<file path="src/rtl/jk_mod_counter.sv">
// jk_mod_counter
//   Modulo-MODULUS up/down counter whose state bits are JK flops. Every cycle
//   the per-bit J/K drive is computed from the current count and the controls.
//   It is applied on the falling clock edge, the same edge that updates q.
//   Load has priority over count enable. tc/carry allow cascading: drive the
//   next counter's en from this counter's carry.
//
// Parameters
//   WIDTH    counter width in bits
//   MODULUS  count range 0..MODULUS-1, legal range 2 <= MODULUS <= 2**WIDTH
//
// Ports
//   clk      clock, all state changes on the falling edge
//   rst      asynchronous active-high reset (q=0, wrap=0, ovf=0)
//   en       count enable
//   up       direction, 1 = increment, 0 = decrement
//   load     synchronous parallel load (clamped to MODULUS-1)
//   din      load value
//   q        registered count
//   jk_j     per-bit J drive for the coming edge
//   jk_k     per-bit K drive for the coming edge
//   tc       terminal count for the current direction (not gated by en)
//   carry    en & tc & ~load, cascade enable for the next stage
//   wrap     one-cycle pulse after an edge that wrapped
//   ovf      sticky wrap flag          (only with JKCNT_OVF_STICKY_EN)
//   ovf_clr  clears ovf when no wrap   (only with JKCNT_OVF_STICKY_EN)
//
// Optional feature macro: JKCNT_OVF_STICKY_EN
module jk_mod_counter #(
  parameter int WIDTH   = 4,
  parameter int MODULUS = 10
) (
  input  logic             clk,
  input  logic             rst,
  input  logic             en,
  input  logic             up,
  input  logic             load,
  input  logic [WIDTH-1:0] din,
`ifdef JKCNT_OVF_STICKY_EN
  input  logic             ovf_clr,
`endif
  output logic [WIDTH-1:0] q,
  output logic [WIDTH-1:0] jk_j,
  output logic [WIDTH-1:0] jk_k,
  output logic             tc,
  output logic             carry,
  output logic             wrap
`ifdef JKCNT_OVF_STICKY_EN
  ,
  output logic             ovf
`endif
);

  if (WIDTH < 1 || WIDTH > 30 || MODULUS < 2 || MODULUS > (1 << WIDTH)) begin : g_bad_param
    $error("jk_mod_counter: MODULUS must satisfy 2 <= MODULUS <= 2**WIDTH");
  end

  localparam logic [WIDTH-1:0] MAX_V = WIDTH'(MODULUS - 1);
  localparam logic [WIDTH-1:0] ONE   = WIDTH'(1);

  // Out-of-range load values saturate to the top of the count range.
  function automatic logic [WIDTH-1:0] clamp_load(input logic [WIDTH-1:0] v);
    return (v > MAX_V) ? MAX_V : v;
  endfunction

  // Characteristic JK equation: Q+ = J&~Q | ~K&Q.
  function automatic logic [WIDTH-1:0] jk_apply(input logic [WIDTH-1:0] cur,
                                                input logic [WIDTH-1:0] j,
                                                input logic [WIDTH-1:0] k);
    return (j & ~cur) | (~k & cur);
  endfunction

  logic [WIDTH-1:0] q_nxt_p0;

  // Stage p0: next count, JK drive, terminal count and cascade carry
  always_comb begin
    q_nxt_p0 = q;
    if (load) begin
      q_nxt_p0 = clamp_load(din);
    end else if (en) begin
      if (up) q_nxt_p0 = (q == MAX_V) ? '0 : q + ONE;
      else    q_nxt_p0 = (q == '0)    ? MAX_V : q - ONE;
    end
  end

  // Changed bits toggle (11), unchanged bits hold (00); a hold cycle
  // therefore drives all zeros.
  assign jk_j  = q ^ q_nxt_p0;
  assign jk_k  = q ^ q_nxt_p0;
  assign tc    = up ? (q == MAX_V) : (q == '0);
  assign carry = en & tc & ~load;

  // Stage p1: JK state bits and wrap pulse, falling edge
  always_ff @(negedge clk or posedge rst) begin
    if (rst) begin
      q    <= '0;
      wrap <= 1'b0;
    end else begin
      q    <= jk_apply(q, jk_j, jk_k);
      wrap <= carry;
    end
  end

`ifdef JKCNT_OVF_STICKY_EN
  // A wrap on the same edge as ovf_clr keeps the flag set.
  always_ff @(negedge clk or posedge rst) begin
    if (rst)          ovf <= 1'b0;
    else if (carry)   ovf <= 1'b1;
    else if (ovf_clr) ovf <= 1'b0;
  end
`endif

endmodule

</file>
<file path="config.mk">
export PLATFORM = asap7
export DESIGN_NAME = jk_mod_counter
export DESIGN_NICKNAME = d
export VERILOG_FILES = /design/src/rtl/jk_mod_counter.sv
export SDC_FILE = /design/constraint.sdc
export NUM_CORES = 1
export LEC_CHECK = 0
export BUFFER_PORTS_ARGS = -buffer_cell BUFx2_ASAP7_75t_R
export CAP_MARGIN = 20
export CORE_MARGIN = 1
export CORE_UTILIZATION = 51
export CORNER = TC
export CTS_CLUSTER_SIZE = 14
export DETAILED_ROUTE_END_ITERATION = 6
export GPL_ROUTABILITY_DRIVEN = 0
export PLACE_DENSITY = 0.8
export RECOVER_POWER = 50
export SKIP_LAST_GASP = 1
export SYNTH_ARGS = -nofsm -noshare
export SYNTH_HDL_FRONTEND = slang
export SYNTH_SLANG_ARGS = --single-unit
</file>
<file path="constraint.sdc">
# times in ps, capacitances in fF
create_clock -name clk -period 325 [get_ports clk]
set_clock_uncertainty 10 [all_clocks]
set_input_delay 32.5 -clock clk [delete_from_list [all_inputs] [get_ports clk]]
set_output_delay 32.5 -clock clk [all_outputs]
set_load 0.5 [all_outputs]
</file>
<file path="asap7_excerpts/config.mk">
# From asap7/config.mk (excerpt)
# The design's config.mk overrides what is set with ?=.
export DONT_USE_CELLS          = *x1p*_ASAP7* *xp*_ASAP7*
export DONT_USE_CELLS          += SDF* ICG*
export PLACE_DENSITY ?= 0.60
export MIN_ROUTING_LAYER       ?= M2
export MIN_CLK_ROUTING_LAYER   ?= M4
export MAX_ROUTING_LAYER       ?= M7
</file>
<file path="asap7_excerpts/tech.lef">
# From asap7/lef/asap7_tech_1x_201209.lef (excerpt)
LAYER M1
  TYPE ROUTING ;
  DIRECTION VERTICAL ;
  PITCH 0.036 ;
  WIDTH 0.018 ;
END M1
LAYER M2
  TYPE ROUTING ;
  DIRECTION HORIZONTAL ;
  WIDTH 0.018 ;
  PITCH 0.045 0.036 ;
END M2
LAYER M3
  TYPE ROUTING ;
  DIRECTION VERTICAL ;
  PITCH 0.036 ;
  WIDTH 0.018 ;
END M3
LAYER M4
  TYPE ROUTING ;
  DIRECTION HORIZONTAL ;
  PITCH 0.048 ;
  WIDTH 0.024 ;
END M4
LAYER M5
  TYPE ROUTING ;
  DIRECTION VERTICAL ;
  PITCH 0.048 ;
  WIDTH 0.024 ;
END M5
LAYER M6
  TYPE ROUTING ;
  DIRECTION HORIZONTAL ;
  PITCH 0.064 ;
  WIDTH 0.032 ;
END M6
LAYER M7
  TYPE ROUTING ;
  DIRECTION VERTICAL ;
  PITCH 0.064 ;
  WIDTH 0.032 ;
  TYPE ROUTING ;
  DIRECTION VERTICAL ;
END M7
# From asap7/lef/asap7sc7p5t_28_R_1x_220121a.lef (excerpt)
SITE asap7sc7p5t
  CLASS CORE ;
  SIZE 0.054 BY 0.270 ;
END asap7sc7p5t
</file>
<file path="asap7_excerpts/setRC.tcl">
# From asap7/setRC.tcl (excerpt)
# Resistance in kohm and capacitance in fF, per um of wire. Final timing uses extracted values instead.
set_layer_rc -layer M2 -resistance 4.62311E-02 -capacitance 1.84542E-01
set_layer_rc -layer M3 -resistance 3.63251E-02 -capacitance 1.53955E-01
set_layer_rc -layer M4 -resistance 2.03083E-02 -capacitance 1.89434E-01
set_layer_rc -layer M5 -resistance 1.93005E-02 -capacitance 1.71593E-01
set_layer_rc -layer M6 -resistance 1.18619E-02 -capacitance 1.76146E-01
set_layer_rc -layer M7 -resistance 1.25311E-02 -capacitance 1.47030E-01
set_wire_rc -signal -resistance 3.23151E-02 -capacitance 1.73323E-01
set_wire_rc -clock -resistance 5.13971E-02 -capacitance 1.44549E-01
</file>
<file path="asap7_excerpts/cells.lib">
/* Excerpt of the cell library that the flow read, with its values unchanged. Cells: for some kinds
   of gate, the type with the most total area after synthesis. The tables are samples, cut to their
   first index points. Units and nominal conditions, the same in each file, are given once.
   Everything else is left out. */
/* asap7/lib/NLDM/asap7sc7p5t_AO_RVT_TT_nldm_211120.lib.gz */
library (asap7sc7p5t_AO_RVT_TT_nldm_211120) {
  delay_model : table_lookup;
  capacitive_load_unit (1,ff);
  leakage_power_unit : "1pW";
  time_unit : "1ps";
  voltage_unit : "1V";
  nom_temperature : 25;
  nom_voltage : 0.7;
  operating_conditions (PVT_0P7V_25C) {
    process : 1;
    temperature : 25;
    voltage : 0.7;
  }
  cell (AO21x1_ASAP7_75t_R) {
    area : 0.08748;
    leakage_power () {
      value : 121.333;
    }
    pin (Y) {
      direction : output;
      function : "(A1 * A2) + (B)";
    }
    pin (A1) {
      direction : input;
      capacitance : 0.556025;
    }
    pin (A2) {
      direction : input;
      capacitance : 0.57002;
    }
    pin (B) {
      direction : input;
      capacitance : 0.570737;
    }
  }
}
/* asap7/lib/NLDM/asap7sc7p5t_SEQ_RVT_TT_nldm_220123.lib */
library (asap7sc7p5t_SEQ_RVT_TT_nldm_220123) {
  power_lut_template (passive_power_template_7x1) {
    variable_1 : input_transition_time;
  }
  cell (DFFASRHQNx1_ASAP7_75t_R) {
    area : 0.37908;
    leakage_power () {
      value : 288.555;
    }
    pin (QN) {
      direction : output;
      function : "IQN";
    }
    pin (CLK) {
      direction : input;
      capacitance : 0.462899;
      internal_power () {
        when : "(!D * !RESETN * !SETN * !QN)";
        rise_power (passive_power_template_7x1) {
          index_1 ("5, 10, 20");
          values ( \
            "0.267014, 0.264108, 0.259228" \
          );
        }
      }
    }
    pin (D) {
      direction : input;
      capacitance : 0.561679;
    }
    pin (RESETN) {
      direction : input;
      capacitance : 0.73979;
    }
    pin (SETN) {
      direction : input;
      capacitance : 1.07945;
    }
    ff (IQN,IQNN) {
      clear : "!SETN";
      clocked_on : "CLK";
      next_state : "!D";
      preset : "!RESETN";
    }
  }
}
/* asap7/lib/NLDM/asap7sc7p5t_SIMPLE_RVT_TT_nldm_211120.lib.gz */
library (asap7sc7p5t_SIMPLE_RVT_TT_nldm_211120) {
  cell (AND3x1_ASAP7_75t_R) {
    area : 0.08748;
    leakage_power () {
      value : 100.76;
    }
    pin (Y) {
      direction : output;
      function : "(A * B * C)";
    }
    pin (A) {
      direction : input;
      capacitance : 0.589755;
    }
    pin (B) {
      direction : input;
      capacitance : 0.553015;
    }
    pin (C) {
      direction : input;
      capacitance : 0.55229;
    }
  }
}
</file>
# Use of the excerpt's cells after synthesis
synth_cell_usage:
  columns: ["lib_cell", "count", "area_um2"]
  rows:
  - ["DFFASRHQNx1", 5, 1.895]
  - ["AND3x1", 8, 0.700]
  - ["AO21x1", 8, 0.700]
  - ["other types (26)", 64, 6.576]
  - ["total", 85, 9.871]

==> qor.txt <==
outcome -> complete, but fails checks
failing checks -> setup timing
final antenna-violating net count -> 0
total track usage -> 8.23%
first-iteration detailed-routing DRC count -> 9
Via Count -> 1,025
largest net degree at the start of global routing -> 10
Post-Layout Inst Area -> 15.4 sq um
Via-to-Cell Ratio -> 5.92
cells after synthesis -> 85
Lkg Pwr -> 14.4 nW
Final Worst Setup Slack -> -145 ps
Unique masters post-synth -> 29
full die area -> 40.9 sq um
clk sink count -> 5
Max VDD drop -> 2.66 mV
CTS max path bufs -> 2
global-route wire length before repair -> 430 microns
routed len/inst -> 1.53 microns
vias in the first global route -> 1,007
most common cell after layout, fill and taps aside -> BUFx3
CP endpoint kind -> output port
Post-CTS Hold Fix Bufs -> 0
M4 wire length -> 28 microns
Crit path required time -> 283 ps
PortBufs -> 23
Starting Density -> 56.4%
Worst R2R End -> q[2]
Placeable Area -> 17.5 sq um
# IOs -> 24
hold path depth -> 4
Crit Path Category -> flop to output port
CTS tree -> done
Root Driver -> BUFx2
maxcap violations -> 0
TritonCTS buffer count -> 3
pwr dens -> 7200 nW/um^2
Slew Limit Fails -> 0
reg2reg start -> q[1]
unrepaired setup endpoints after global routing -> true
dominant cells by area after synthesis -> DFFASRHQNx1, AND3x1, AO21x1, OA21x2, BUFx6f
Total Wirelength -> 265 microns
DP HPWL -> 191 microns
slew margin rel. -> 81.2%
H-tree levels -> 1
crit-path max FO -> 3
DR pass1 iterations -> 2
number of diodes -> 0
M2 WL -> 90 microns
clock-pin slew on the worst setup and hold paths -> 9 ps
M3 Wirelength -> 132 microns
Die H -> 6.40 microns
total negative slack -> -1585 ps
Hold Violations, Final -> 0
hold endpoint -> q[2]
Critical Path Start Type -> flop
Fillers -> 70
class of the most critical hold timing path -> flop to flop
syn_area_per_cell -> 0.116 sq um
nets -> 153
HP Start -> q[1]
sequential area share after synthesis -> 19.2%
dpl cell area -> 13.7 sq um
width of the die -> 6.40 microns
Slew @ Worst Pin -> 60.3 ps
Overflow after GRT -> 0
Syn. warnings -> 1
R2R setup slack -> 65 ps
Layout area overhead -> 55.8%
post-synth top area share -> 19.2%
most frequent cells in the layout -> BUFx3, BUFx2, INVx1
FF-to-FF path depth -> 8
register bit total from synthesis -> 5
layout cell share with drive strength beyond 1 -> 62.9%
DRC Markers -> 0
Mapped Area -> 9.87 sq um
FF/Latch Area -> 1.90 sq um
row cnt -> 15
multi-input logic area -> 6.08 sq um
worst skew pair latency -> 48 ps
final setup fails -> 16
Yosys top cell by area -> DFFASRHQNx1
CP Data Arrival Time -> 428 ps
==> stage by stage <==
stage	total power, mW	std cells	util (%)	hold WS, ps	setup WS, ps
6_report	0.111	173	87.9	104	-145
5_1_grt	0.116	173	87.9	108	-152
4_1_cts	0.107	170	84.8	94.3	-144
3_5_place_dp	0.0800	157	78.6	96.9	-94.3
3_3_place_gp	0.0795	157	78.6	97.4	-94.2
2_1_floorplan	0.0641	89	-	81.8	-94.8
==> layer usage <==
layer / global-route usage, % / vias up / part of all wire, %
M7: 0 / - / 0
M6: 0 / 0 / 0
M5: 3.65 / 0 / 4.5
M4: 2.96 / 20 / 11
M3: 16.9 / 76 / 50
M2: 16.7 / 535 / 34
M1: - / 394 / -
==> cell families (layout without fill, tap and decap cells) <==
group                  after synthesis  after routing  share of synthesized area [%]
AO/OA/AOI/OAI                       25             25                           28.1
XOR/XNOR                             4              4                           6.50
buffers and inverters               22             76                           20.1
flip-flops                           5              5                           19.2
other                                1              5                          0.443
AND/OR/NAND/NOR                     28             28                           25.7
==> registers in the layout, indices dropped and copies added (netlist names) <==
| register | cells |
|---|---|
| q | 4 |
| wrap | 1 |
==> power breakdown <==
group          internal (mW)  leakage, nW  total [mW]  switching [mW]
Clock                 0.0126        0.358      0.0257          0.0132
Sequential            0.0162        0.843      0.0185         0.00225
Combinational         0.0402         13.2      0.0666          0.0264
==> worst max path at each step <==
stage | to | cells past startpoint | slack (ps) | start
after CTS | jk_k[1] | 5 | -144 | q[0]
after global routing | jk_k[1] | 6 | -152 | q[0]
after global placement | jk_k[1] | 6 | -94 | q[0]
after floorplan | jk_k[3] | 6 | -95 | q[0]
final | jk_k[1] | 5 | -145 | q[0]
after detailed placement | jk_k[1] | 6 | -94 | q[0]
==> synth_stat cells, drive strengths merged <==
library cell	instances
AOI21	1
AO21	8
XNOR2	3
NAND2	1
OR3	5
INV	11
TIEHI	1
AOI22	1
OR2	2
NOR2	4
OA21	6
AND3	8
OA211	4
AO221	1
AND2	6
AND4	2
AO32	1
BUF	11
AO211	1
XOR2	1
DFFASRHQN	5
OAI21	2
==> timing repair <==
action,CTS,global route
pin swaps,5,6
resized for setup,13,7
setup endpoints to repair,15,15
setup buffers,6,3
==> worst max-delay path, cell delays in order, from the launching register on <==
cell and delay, ps:
DFFASRHQNx1 69, BUFx6f 29, OA211x2 38, OR3x1 30
AO32x1 31, BUFx3 19
==> cell type report <==
| class | instances | area share (%) |
|---|---|---|
| flip-flops and latches | 5 | 12.3 |
| tie cells | 5 | 1.42 |
| repair buffers | 57 | 33.6 |
| inverters | 10 | 4.36 |
| multi-input cells | 57 | 39.5 |
| well taps | 30 | 5.69 |
| clock inverters | 6 | 1.71 |
| clock buffers | 3 | 1.42 |
Power figures use the tool's default switching activity.
